### src/rtl/i2c_pkg.sv
`default_nettype none
// ============================================================================
// Module      : i2c_pkg
// Description : Shared types and constants for the I2C target controller:
//               protocol state enumeration, ACK/NACK bus levels, byte width
//               and the address-match helper.
// Revision    : 1.0 - initial release
// ============================================================================
package i2c_pkg;

    localparam int unsigned I2C_BYTE_W = 8;

    // Bus level a receiver puts on SDA in the acknowledge slot
    localparam logic I2C_ACK  = 1'b0;
    localparam logic I2C_NACK = 1'b1;

    typedef enum logic [3:0] {
        ST_IDLE      = 4'd0,
        ST_ADDR      = 4'd1,
        ST_ADDR_ACK  = 4'd2,
        ST_PTR       = 4'd3,
        ST_PTR_ACK   = 4'd4,
        ST_WDATA     = 4'd5,
        ST_WDATA_ACK = 4'd6,
        ST_RDATA     = 4'd7,
        ST_RDATA_ACK = 4'd8
    } i2c_state_t;

    // Address byte is {addr[6:0], rw}; only the upper seven bits select the target
    function automatic logic addr_match(input logic [I2C_BYTE_W-1:0] addr_byte,
                                        input logic [6:0]            dev);
        return addr_byte[I2C_BYTE_W-1:1] == dev;
    endfunction

endpackage
`default_nettype wire

### src/rtl/i2c_bus_sync.sv
`default_nettype none
// ============================================================================
// Module      : i2c_bus_sync
// Description : Two-flop synchronizers for the raw SCL/SDA pad inputs plus a
//               third flop stage for edge detection. Produces SCL edges and
//               START/STOP conditions in the clk domain.
// Revision    : 1.0 - initial release
// ============================================================================
module i2c_bus_sync (
    input  logic clk,
    input  logic rst,
    input  logic scl_i,
    input  logic sda_i,
    output logic scl_s,
    output logic sda_s,
    output logic scl_rise,
    output logic scl_fall,
    output logic start_det,
    output logic stop_det
);

    logic r_scl_meta;
    logic r_sda_meta;
    logic r_scl_prev;
    logic r_sda_prev;

    // Synchronizer chain; resets to the idle (released, high) bus level so no
    // false edge is seen when reset is removed
    always_ff @(posedge clk) begin
        if (rst) begin
            r_scl_meta <= 1'b1;
            r_sda_meta <= 1'b1;
            scl_s      <= 1'b1;
            sda_s      <= 1'b1;
            r_scl_prev <= 1'b1;
            r_sda_prev <= 1'b1;
        end else begin
            r_scl_meta <= scl_i;
            r_sda_meta <= sda_i;
            scl_s      <= r_scl_meta;
            sda_s      <= r_sda_meta;
            r_scl_prev <= scl_s;
            r_sda_prev <= sda_s;
        end
    end

    // Edge and bus-condition decode from the synchronized and delayed copies
    always_comb begin
        scl_rise  =  scl_s & ~r_scl_prev;
        scl_fall  = ~scl_s &  r_scl_prev;
        start_det =  scl_s &  r_sda_prev & ~sda_s;
        stop_det  =  scl_s & ~r_sda_prev &  sda_s;
    end

endmodule
`default_nettype wire

### src/rtl/i2c_target_ctrl.sv
`default_nettype none
// ============================================================================
// Module      : i2c_target_ctrl
// Description : I2C target protocol controller. Matches a 7-bit device
//               address, loads a register pointer on writes, and converts
//               bus transfers into single-cycle register read/write strobes
//               with an auto-incrementing, wrapping pointer. SDA is driven
//               open-drain through sda_oe only.
// Revision    : 1.0 - initial release
// ============================================================================
module i2c_target_ctrl
    import i2c_pkg::*;
#(
    parameter logic [6:0]  DEV_ADDR = 7'h2A,
    parameter int unsigned REG_AW   = 4
) (
    input  logic                  clk,
    input  logic                  rst,
    input  logic                  scl_i,
    input  logic                  sda_i,
    output logic                  sda_oe,
    output logic [REG_AW-1:0]     reg_addr,
    output logic [I2C_BYTE_W-1:0] reg_wdata,
    output logic                  reg_we,
    output logic                  reg_re,
    input  logic [I2C_BYTE_W-1:0] reg_rdata,
    output logic                  busy
);

    localparam logic [3:0]        c_byte_done = 4'd8;
    localparam logic [REG_AW-1:0] c_ptr_one   = {{(REG_AW-1){1'b0}}, 1'b1};

    logic w_scl_s;
    logic w_sda_s;
    logic w_scl_rise;
    logic w_scl_fall;
    logic w_start;
    logic w_stop;

    i2c_state_t            r_state;
    logic [3:0]            r_bit_cnt;
    logic [I2C_BYTE_W-1:0] r_shift;
    logic                  r_rw;
    logic                  r_mack;
    logic                  r_re_d;

    i2c_bus_sync u_bus_sync (
        .clk       (clk),
        .rst       (rst),
        .scl_i     (scl_i),
        .sda_i     (sda_i),
        .scl_s     (w_scl_s),
        .sda_s     (w_sda_s),
        .scl_rise  (w_scl_rise),
        .scl_fall  (w_scl_fall),
        .start_det (w_start),
        .stop_det  (w_stop)
    );

    // Protocol sequencer: START/STOP override every state; bits are sampled on
    // SCL rise and SDA is only changed after an SCL fall (while SCL is low)
    always_ff @(posedge clk) begin
        if (rst) begin
            r_state   <= ST_IDLE;
            r_bit_cnt <= 4'd0;
            r_shift   <= '0;
            r_rw      <= 1'b0;
            r_mack    <= I2C_NACK;
            r_re_d    <= 1'b0;
            sda_oe    <= 1'b0;
            reg_addr  <= '0;
            reg_wdata <= '0;
            reg_we    <= 1'b0;
            reg_re    <= 1'b0;
            busy      <= 1'b0;
        end else begin
            reg_we <= 1'b0;
            reg_re <= 1'b0;
            r_re_d <= reg_re;

            // Pointer advances the cycle after a write strobe used it
            if (reg_we) begin
                reg_addr <= reg_addr + c_ptr_one;
            end

            // Bank data arrives the cycle after the read strobe. For every byte
            // after the first, the MSB goes out as soon as it is available, but
            // only while SCL is still low so SDA never moves during SCL high.
            if (r_re_d) begin
                r_shift <= reg_rdata;
                if (r_state == ST_RDATA && !w_scl_s) begin
                    sda_oe <= ~reg_rdata[I2C_BYTE_W-1];
                end
            end

            if (w_start) begin
                r_state   <= ST_ADDR;
                r_bit_cnt <= 4'd0;
                r_re_d    <= 1'b0;
                sda_oe    <= 1'b0;
                busy      <= 1'b0;
            end else if (w_stop) begin
                r_state   <= ST_IDLE;
                r_bit_cnt <= 4'd0;
                r_re_d    <= 1'b0;
                sda_oe    <= 1'b0;
                busy      <= 1'b0;
            end else begin
                case (r_state)
                    ST_IDLE: begin
                        sda_oe <= 1'b0;
                    end

                    ST_ADDR, ST_PTR, ST_WDATA: begin
                        if (w_scl_rise && r_bit_cnt != c_byte_done) begin
                            r_shift   <= {r_shift[I2C_BYTE_W-2:0], w_sda_s};
                            r_bit_cnt <= r_bit_cnt + 4'd1;
                        end else if (w_scl_fall && r_bit_cnt == c_byte_done) begin
                            r_bit_cnt <= 4'd0;
                            if (r_state == ST_ADDR) begin
                                if (addr_match(r_shift, DEV_ADDR)) begin
                                    // ACK, and for reads fetch the first byte now
                                    sda_oe  <= 1'b1;
                                    busy    <= 1'b1;
                                    r_rw    <= r_shift[0];
                                    reg_re  <= r_shift[0];
                                    r_state <= ST_ADDR_ACK;
                                end else begin
                                    r_state <= ST_IDLE;
                                end
                            end else if (r_state == ST_PTR) begin
                                reg_addr <= r_shift[REG_AW-1:0];
                                sda_oe   <= 1'b1;
                                r_state  <= ST_PTR_ACK;
                            end else begin
                                reg_we    <= 1'b1;
                                reg_wdata <= r_shift;
                                sda_oe    <= 1'b1;
                                r_state   <= ST_WDATA_ACK;
                            end
                        end
                    end

                    ST_ADDR_ACK: begin
                        if (w_scl_fall) begin
                            r_bit_cnt <= 4'd0;
                            if (r_rw) begin
                                sda_oe  <= ~r_shift[I2C_BYTE_W-1];
                                r_state <= ST_RDATA;
                            end else begin
                                sda_oe  <= 1'b0;
                                r_state <= ST_PTR;
                            end
                        end
                    end

                    ST_PTR_ACK, ST_WDATA_ACK: begin
                        if (w_scl_fall) begin
                            sda_oe    <= 1'b0;
                            r_bit_cnt <= 4'd0;
                            r_state   <= ST_WDATA;
                        end
                    end

                    ST_RDATA: begin
                        if (w_scl_rise && r_bit_cnt != c_byte_done) begin
                            r_bit_cnt <= r_bit_cnt + 4'd1;
                        end else if (w_scl_fall) begin
                            if (r_bit_cnt == c_byte_done) begin
                                sda_oe  <= 1'b0;
                                r_state <= ST_RDATA_ACK;
                            end else if (r_bit_cnt != 4'd0) begin
                                r_shift <= {r_shift[I2C_BYTE_W-2:0], 1'b0};
                                sda_oe  <= ~r_shift[I2C_BYTE_W-2];
                            end
                        end
                    end

                    ST_RDATA_ACK: begin
                        if (w_scl_rise) begin
                            r_mack <= w_sda_s;
                        end else if (w_scl_fall) begin
                            r_bit_cnt <= 4'd0;
                            if (r_mack == I2C_ACK) begin
                                reg_addr <= reg_addr + c_ptr_one;
                                reg_re   <= 1'b1;
                                r_state  <= ST_RDATA;
                            end else begin
                                busy    <= 1'b0;
                                r_state <= ST_IDLE;
                            end
                        end
                    end

                    default: begin
                        sda_oe  <= 1'b0;
                        busy    <= 1'b0;
                        r_state <= ST_IDLE;
                    end
                endcase
            end
        end
    end

endmodule
`default_nettype wire

### config.mk
export PLATFORM = ihp-sg13g2
export DESIGN_NAME = i2c_target_ctrl
export DESIGN_NICKNAME = d
export VERILOG_FILES = /design/src/rtl/i2c_pkg.sv /design/src/rtl/i2c_bus_sync.sv /design/src/rtl/i2c_target_ctrl.sv
export SDC_FILE = /design/constraint.sdc
export NUM_CORES = 1
export LEC_CHECK = 0
export ABC_AREA = 1
export BUFFER_PORTS_ARGS = -buffer_cell sg13g2_buf_2
export CELL_PAD_IN_SITES_DETAIL_PLACEMENT = 2
export CELL_PAD_IN_SITES_GLOBAL_PLACEMENT = 2
export CORE_MARGIN = 20
export CORE_UTILIZATION = 37
export CTS_CLUSTER_SIZE = 8
export DETAILED_ROUTE_END_ITERATION = 12
export PLACE_DENSITY_LB_ADDON = 0.12
export REMOVE_ABC_BUFFERS = 1
export SYNTH_ARGS = -nofsm -noshare
export SYNTH_HDL_FRONTEND = slang
export SYNTH_SLANG_ARGS = --single-unit
### constraint.sdc
create_clock -name clk -period 1.61 [get_ports clk]
set_clock_uncertainty 0.05 [all_clocks]
set_input_delay 0.161 -clock clk [delete_from_list [all_inputs] [get_ports clk]]
set_output_delay 0.161 -clock clk [all_outputs]
set_load 0.03 [all_outputs]
# Word-level counts from Yosys, hierarchy flattened
# Index checks and enable logic that the tools add are counted.
# classes
shifts	0
n_reduce_logical	20
div_mod_pow	0
n_mul	0
n_mux	74
bitwise_logic	22
addsub	2
n_eq_ne	35
n_lt_le_gt_ge	0
# ops
operator	n
4-bit two-way mux	25
8-bit two-way mux	8
4-bit by 2-bit inequality test with 1-bit output, second input constant	8
1-bit two-way mux	30
4-bit case mux with 6 select lines	1
2-bit inequality test, second input constant	11
10-bit AND reduction	2
4-bit by 3-bit == test with 1-bit output, second input constant	4
1-bit inverter	16
4-bit case mux with 4 select lines	1
8-bit case mux with 2 select lines	1
7-bit AND reduction	2
3-bit OR reduction	3
4-bit by 1-bit adder with 4-bit output, second input constant	2
4-bit by 2-bit == test with 1-bit output, second input constant	2
4-bit == test, second input constant	2
4-bit case mux with 2 select lines	1
4-bit AND reduction	2
8-bit AND reduction	1
4-bit nonzero test	2
7-bit by 6-bit == test with 1-bit output, second input constant	1
7-bit OR reduction	1
1-bit AND	6
3-bit two-way mux	2
15 further kinds	19
# word_totals
register_bits	41
mem_bits_ro	0
n_memories	0
ram_bits	0
latchBits	0
input_bits	12

# Logic depth before layout (Yosys ltp)
# Gate-level depths: netlist of the first run.
# logic_depth
word_depth	9
ltp_mapped	11
depth_no_buf	11

# By module
# From an unflattened synthesis of the first run, not the netlist that was laid out.
# hier_totals
cells_unflattened	351
area_unflattened_um2	4546.8
# modules_own_cells
module	seq_area_each_um2	area_each_um2	cells_each	instances
i2c_target_ctrl	1714.6	4100.4	328	1
i2c_bus_sync	293.9	446.3	23	1

# Worst setup path after synthesis of the first run
# Ideal clock, no wire load.
# synth_path
path_type	register to register
from	register r_state[3]
to	register r_shift[5]
period_less_slack_ns	1.128
path_stages_with_launch	9
path_slack_ns	0.482
n_path_buf	1
required_ns	1.435
setup_ns	0.125
t_arrival_ns	0.952
cell_sequence	dfrbpq_1 -> inv_4 -> nand2_2 -> nor3_2 -> o21ai_1 -> nand3_1 -> buf_4 -> nand3_1 -> a21oi_2
# synth_via
elab_chain_len	5
# synth_rtl
element	line	rtl
start: declaration	i2c_target_ctrl.sv:40	i2c_state_t r_state;
start signal: assignment	i2c_target_ctrl.sv:64	r_state <= ST_IDLE;
start signal: assignment	i2c_target_ctrl.sv:97	r_state <= ST_ADDR;
start signal: assignment	i2c_target_ctrl.sv:103	r_state <= ST_IDLE;
4-bit by 1-bit == test with 1-bit output, or another cell as far along	i2c_target_ctrl.sv:109	case (r_state)
3-bit OR reduction	i2c_target_ctrl.sv:109	
8-bit case mux with 2 select lines (*)	i2c_target_ctrl.sv:109	
8-bit two-way mux (*)	i2c_target_ctrl.sv:102	end else if (w_stop) begin
8-bit two-way mux (*)	i2c_target_ctrl.sv:96	if (w_start) begin
end signal: assignment	i2c_target_ctrl.sv:90	r_shift <= reg_rdata;
end signal: assignment	i2c_target_ctrl.sv:116	r_shift <= {r_shift[I2C_BYTE_W-2:0], w_sda_s};
end signal: assignment	i2c_target_ctrl.sv:173	r_shift <= {r_shift[I2C_BYTE_W-2:0], 1'b0};
end: declaration	i2c_target_ctrl.sv:42	logic [I2C_BYTE_W-1:0] r_shift;
# Every way passes the cells marked *; elsewhere a longest branch is shown, timed or not.
# A chain may end at the register's enable or synchronous reset.

# Worst setup path after layout of the first run
# layout_path
from	register r_state[2]
to	register r_shift[7]
# Same word-level chain as after synthesis.

==> reports/results.ini, run 1 <==
[logic_synthesis]
ys_types = 30
netlist_instances = 317
syn_area_per_cell_sq_um = 13.9
muxShareOfSynthArea = 0.00413
syn_area_sq_um = 4400
synth_comb_area_leader = simple AND/OR/NAND/NOR gates
yosysWarningCount = 1
synth_seq_cells = 41
synthXorXnorAreaFrac = 0.0132
synth_compound_area_frac = 0.119
synthSimpleGateAreaFrac = 0.340
yosysSeqAreaShare = 0.457

[placed_design]
hpwl_mm = 8.03
placed_cell_area_sq_um = 4970
io_buffers = 27
routabilityCongestion = 0.482
dpl.cell_count = 393

[cells_and_area]
drive_gt1_frac = 0.184
nFillCells = 828
final_core_util = 0.451
fin_nets = 421
area_delta_synth_final_pct = 17.9
final_cells = 414
antennaDiodeCount = 0
design_area_sq_um = 5180

[sta]
rsz0062_at_grt = no
hold_slack_ns = 0.0346
drv_fanout = 0
fmax_ghz = 0.713
worstMarginPinSlew_ns = 0.287
fin_tns_setup_ns = 0
max_slew_margin = 0.885
min_period_ns = 1.40
hold_viol = 0
finalSetupViolCount = 0
slew_viol_final = 0
fin_crit_sh = 0.871

[routing]
route.antenna.remaining_nets = 0
drcViolationCount = 0
dr_wl_metal3_mm = 4.37
dr.pass1.iters = 4
wl_metal2_mm = 5.58
wl_metal4_um = 103
drt_iter0_drc = 111
drt-total-wl_mm = 10.1
vias = 2232
viasPerCell = 5.39
wl_per_cell_um = 24.3

[clock_network]
clock_path_buffers = 2
root_buffer = buf_4
clock_sinks = 41
numCtsBuffers = 9
path_clk_slew_ns = 0.04
htree_levels = 3
holdBufCountCts = 0
clock_latency_ns = 0.23
cts_tree = built

[floorplan]
fp.dieArea_sq_um = 22200
io_pins = 28
dieWidth_um = 149
floorplan.initialDensity = 0.383
tap_cells = 0
rows = 28
coreArea_sq_um = 11500
die_h_um = 149

[status]
status = completed

[setup_path]
path_cells = inv_2 > nor3_2 > o21ai_1 > nand3_1 > buf_4 > buf_1 > nand3_1 > a21oi_2
worstSetupStartpointType = register
cp_common_cell = nand3_1
cp_slowest_cell = dfrbpq_1
slowest_delay_ns = 0.29
worstSetupEndpointType = register
worstPathRequired_ns = 1.66
rrSetupSlack_ns = 0.21
worst-setup-path-type = reg -> reg
cp.arrival_ns = 1.46
cp_max_fo = 8

[power_and_ir_drop]
vdd_drop_max_mv = 5.85
p_leak_nw = 394
power.density_nw_per_um2 = 431

[global_routing]
antenna_found_initial = 0
first_global_vias = 2401
grt_first_pass_wirelength_mm = 15.6
grt_max_degree = 9
grt-ovfl-total = 0
grt_usage = 0.0632

[worst_hold_path]
hold_path_class = in -> reg

[run]
max-cap-violations = 0

power by group:
part | switching, mW | internal [mW]
clock network | 0.254 | 0.219
logic | 0.206 | 0.107
registers | 0.0396 | 1.41
through the flow:
stage	worst slack (ns)	total power [mW]
2_1_floorplan	0.378	1.67
3_3_place_gp	0.0985	1.76
3_5_place_dp	0.0576	1.77
4_1_cts	0.0430	2.24
5_1_grt	0.0859	2.33
6_report	0.207	2.23
routing by layer:
layer   GRT usage  vias up  part of all wire
Metal5          0        -                 0
Metal4          0        0             0.010
Metal3     0.0975       20              0.43
Metal2      0.164     1003              0.55
Metal1          -     1209                 -
path summary, 6_finish.rpt:
check,startpoint,endpoint,depth (start not counted)
setup / recovery,r_state[2],r_shift[7],8
hold reg to reg,u_bus_sync.r_scl_meta,u_bus_sync.scl_s,1
setup reg to reg,r_state[2],r_shift[7],8
hold / removal,rst,r_state[0],2
synth_stat cells (all sizes together):
| cell | n | area, sq um |
|---|---|---|
| nand3 | 25 | 227 |
| nor2 | 39 | 308 |
| nand3b | 2 | 25.4 |
| or2 | 1 | 9.07 |
| xnor2 | 3 | 43.5 |
| nand4 | 4 | 43.5 |
| nand2 | 74 | 591 |
| nand2b | 9 | 81.6 |
| dfrbpq | 41 | 2010 |
| tiehi | 1 | 7.26 |
| nor2b | 7 | 67.1 |
| and2 | 1 | 9.07 |
| inv | 35 | 218 |
| buf | 6 | 68.9 |
| nor3 | 12 | 131 |
| o21ai | 18 | 163 |
| a21oi | 35 | 339 |
| mux2 | 1 | 18.1 |
| a22oi | 2 | 21.7 |
| xor2 | 1 | 14.5 |
flip-flops by register name (all words and copies together) (netlist names), 4 cells and up:
| name | cells |
|---|---|
| r_shift | 8 |
| reg_wdata | 8 |
| r_bit_cnt | 4 |
| r_state | 4 |
| reg_addr | 4 |
worst max-delay path: cells and delay by family (launching register included):
| family | cells | cell delay [ns] |
|---|---|---|
| AND/OR/NAND/NOR | 3 | 0.40 |
| buffers and inverters | 3 | 0.33 |
| flip-flops | 1 | 0.29 |
| AO/OA/AOI/OAI | 2 | 0.22 |
cell type report:
type	count	area (sq um)	share of cell area
Tie cell	41	298	0.0574
Timing Repair Buffer	47	397	0.0767
Sequential cell	41	2010	0.387
Multi-Input combinational cell	234	2090	0.404
Clock inverter	7	38.1	0.00735
Inverter	35	218	0.0420
Clock buffer	9	131	0.0252
timing repair:
item	4_1_cts	5_1_grt
setup buffers	0	5
setup endpoints to repair	0	4
gates resized for setup	0	0
kinds of logic (layout without fill, tap and decap cells):
| group | Yosys count | in the layout |
|---|---|---|
| flops | 41 | 41 |
| mux | 1 | 1 |
| xor+xnor | 4 | 4 |
| buf+inv | 41 | 98 |
| compound gates | 55 | 55 |
| other cells | 1 | 41 |
| simple gates | 174 | 174 |
placed cells by master, fill, tap and decap left out:
cell type / n
nor2b_2: 1
buf_4: 10
or2_1: 1
inv_2: 6
nor2b_1: 6
nor2_2: 7
nand2_2: 15
tiehi: 41
nor2_1: 32
nand3_1: 25
mux2_1: 1
xor2_1: 1
inv_4: 3
a21oi_2: 4
dfrbpq_1: 41
nand2b_1: 9
nand2_1: 59
a21oi_1: 31
nor3_2: 3
nand4_1: 4
o21ai_1: 18
xnor2_1: 3
buf_2: 27
nor3_1: 9
and2_1: 1
nand3b_1: 2
inv_1: 33
a22oi_1: 2
buf_1: 19
Note: power is estimated with default switching activity, not from simulation.
==> run 2, diff against run 1 <==
Settings changed: ABC_AREA 1 to unset, CORE_UTILIZATION 37 to 40, CTS_BUF_LIST set to sg13g2_buf_4 sg13g2_buf_8.
==> reports/results.ini, run 2 <==
[power_and_ir_drop]
p_leak_nw = 352  ; -11%
vdd_drop_max_mv = 2.99  ; -49%
power.density_nw_per_um2 = 370  ; -14%

[logic_synthesis]
syn_area_sq_um = 4500  ; +2.4%
yosys.area.top_type_share = 0.446  ; -0.0107
syn_area_per_cell_sq_um = 15.4  ; +11%
netlist_top_cells_count = dfrbpq_1 (41), a21oi_1 (38), nand2_1 (30)
synth_top_area_cell = dfrbpq_1
yosys-top-cells-area = dfrbpq_1 (45%), a21oi_1 (7.7%), nand2_1 (4.8%), and2_1 (3.6%), nor3_2 (3.6%)
dominantRegCellSynth = dfrbpq_1
ys_types = 34  ; +13%
synth_seq_cells = 41  ; unchanged
yosysWarningCount = 1  ; unchanged
yosysSeqAreaShare = 0.446  ; -0.0107
netlist_instances = 292  ; -7.9%
yosysMostFrequentCell = dfrbpq_1

[global_routing]
grt_max_degree = 9  ; unchanged
grt-ovfl-total = 0  ; unchanged
grt_first_pass_wirelength_mm = 16.7  ; +7.2%
grt_usage = 0.0689  ; +0.00569
antenna_found_initial = 0  ; unchanged
first_global_vias = 2533  ; +5.5%

[cells_and_area]
mostFrequentLayoutCells = dfrbpq_1 (41), tiehi (41), a21oi_1 (38), nand2_1 (30), buf_2 (28)
area_delta_synth_final_pct = 16.0
top_regs = r_shift: 8 flops, reg_wdata: 8 flops
design_area_sq_um = 5220  ; +0.77%
antennaDiodeCount = 0  ; unchanged
fin_nets = 394  ; -6.4%
drive_gt1_frac = 0.152  ; -0.0311

[setup_path]
worst-setup-path-type = reg -> reg
timing.rr.start = r_bit_cnt[0]
r2r_end = reg_wdata[6]
cp_max_fo = 8  ; unchanged
crit_path_start = r_bit_cnt[0]
crit_path_end = reg_wdata[6]
cp.arrival_ns = 1.47  ; about the same
rr_worst_depth = 7  ; -1
worstSetupStartpointType = register
worstPathRequired_ns = 1.67  ; about the same
rrSetupSlack_ns = 0.19  ; about the same
worstSetupEndpointType = register

[worst_hold_path]
hold_path_class = in -> reg

[status]
status = completed

[floorplan]
die_h_um = 146  ; -2.0%
tap_cells = 0  ; unchanged
rows = 27  ; -3.6%
floorplan.initialDensity = 0.418  ; +0.0348
io_pins = 28  ; unchanged
fp.dieArea_sq_um = 21300  ; -3.9%
dieWidth_um = 146  ; -2.0%
coreArea_sq_um = 10800  ; -6.1%

[routing]
drt-total-wl_mm = 10.5  ; +4.2%
viasPerCell = 5.86  ; +8.7%
dr.pass1.iters = 4  ; unchanged
route.antenna.remaining_nets = 0  ; unchanged
dr_wl_metal3_mm = 4.62  ; +5.5%
vias = 2268  ; +1.6%
wl_metal4_um = 243  ; +140%
wl_metal2_mm = 5.62  ; +0.72%
wl_per_cell_um = 27.1  ; +11%
drt_iter0_drc = 137  ; +23%
drcViolationCount = 0  ; unchanged

[placed_design]
io_buffers = 27  ; unchanged
hpwl_mm = 8.27  ; +3.0%
routabilityCongestion = 0.487  ; +1.1%
placed_cell_area_sq_um = 5050  ; +1.5%

[clock_network]
holdBufCountCts = 0  ; unchanged
numCtsBuffers = 9  ; unchanged
root_buffer = buf_4
cts_tree = built
path_clk_slew_ns = 0.05  ; about the same
htree_levels = 3  ; unchanged
clock_sinks = 41  ; unchanged
cts-resized-gates = 0  ; unchanged
clock_latency_ns = 0.23  ; about the same
cts_setup_buffers = 0  ; unchanged
clock_path_buffers = 2  ; unchanged

[sta]
finalSetupViolCount = 0  ; unchanged
fin_tns_setup_ns = 0  ; unchanged
max_slew_margin = 0.887  ; +0.00131
worstMarginPinSlew_ns = 0.284  ; -0.00329 ns
hold_slack_ns = 0.0494  ; +0.0148 ns
fin_crit_sh = 0.880  ; +0.00823
slew_viol_final = 0  ; unchanged
fmax_ghz = 0.706  ; -0.94%
hold_viol = 0  ; unchanged
min_period_ns = 1.42  ; +0.0132 ns
drv_fanout = 0  ; unchanged
rsz0062_at_grt = no

[run]
max-cap-violations = 0  ; unchanged

## run 2: how the worst min path moves through the flow
stage          cells past startpoint                     to                   from  slack [ns]
4_1_cts                            2  u_bus_sync.r_scl_meta                  scl_i        0.04
3_5_place_dp                       1       u_bus_sync.sda_s  u_bus_sync.r_sda_meta        0.23
2_1_floorplan                      1             r_state[0]                    rst        0.16
3_3_place_gp                       1       u_bus_sync.sda_s  u_bus_sync.r_sda_meta        0.22
5_1_grt                            2  u_bus_sync.r_scl_meta                  scl_i        0.03
6_report                           2  u_bus_sync.r_scl_meta                  scl_i        0.05
## run 2: per-stage QoR
stage / power, mW / setup WS (ns) / utilization / instances
after floorplan: 1.43 / 0.195 / - / 319
after global placement: 1.47 / 0.207 / 0.468 / 371
after detailed placement: 1.47 / 0.126 / 0.468 / 371
after CTS: 1.95 / 0.102 / 0.484 / 387
after global routing: 2.01 / 0.0659 / 0.485 / 387
final: 1.94 / 0.194 / 0.485 / 387
## run 2: critical path, stage by stage (launching register included)
cell and delay (ns):
dfrbpq_1 0.25, nor3_2 0.21, nand4_1 0.17, buf_1 0.18, or2_1 0.20, buf_1 0.13
nand2_1 0.05, a21oi_1 0.06
## run 2: kinds of logic (layout without fill, tap and decap cells)
logic type / Yosys count / in the layout / share of synthesized area
AOI/OAI and AO/OA: 70 / 70 / 0.154
xor gates and xnor gates: 7 / 7 / 0.0226
buffers and inverters: 24 / 79 / 0.0516
DFF: 41 / 41 / 0.446
muxes: 3 / 3 / 0.0121
other: 1 / 41 / 0.00161
and+or+nand+nor: 146 / 146 / 0.312
## run 2: cell type report
class	instances	area, sq um
multi-input cells	226	2260
repair buffers	52	428
clock buffers	9	131
tie cells	41	298
fillers	739	5550
clock inverters	7	38.1
flip-flops and latches	41	2010
inverters	11	59.9
## run 2: routing by layer
| metal | up-vias | GRT usage | part of all wire |
|---|---|---|---|
| Metal1 | 1201 | - | - |
| Metal2 | 1038 | 0.175 | 0.54 |
| Metal3 | 29 | 0.109 | 0.44 |
| Metal4 | 0 | 0 | 0.023 |
| Metal5 | - | 0 | 0 |
## run 2: power by group
part	internal (mW)	total, mW	switching, mW
clock	0.219	0.477	0.258
combinational	0.0291	0.0887	0.0595
sequential	1.36	1.37	0.00562
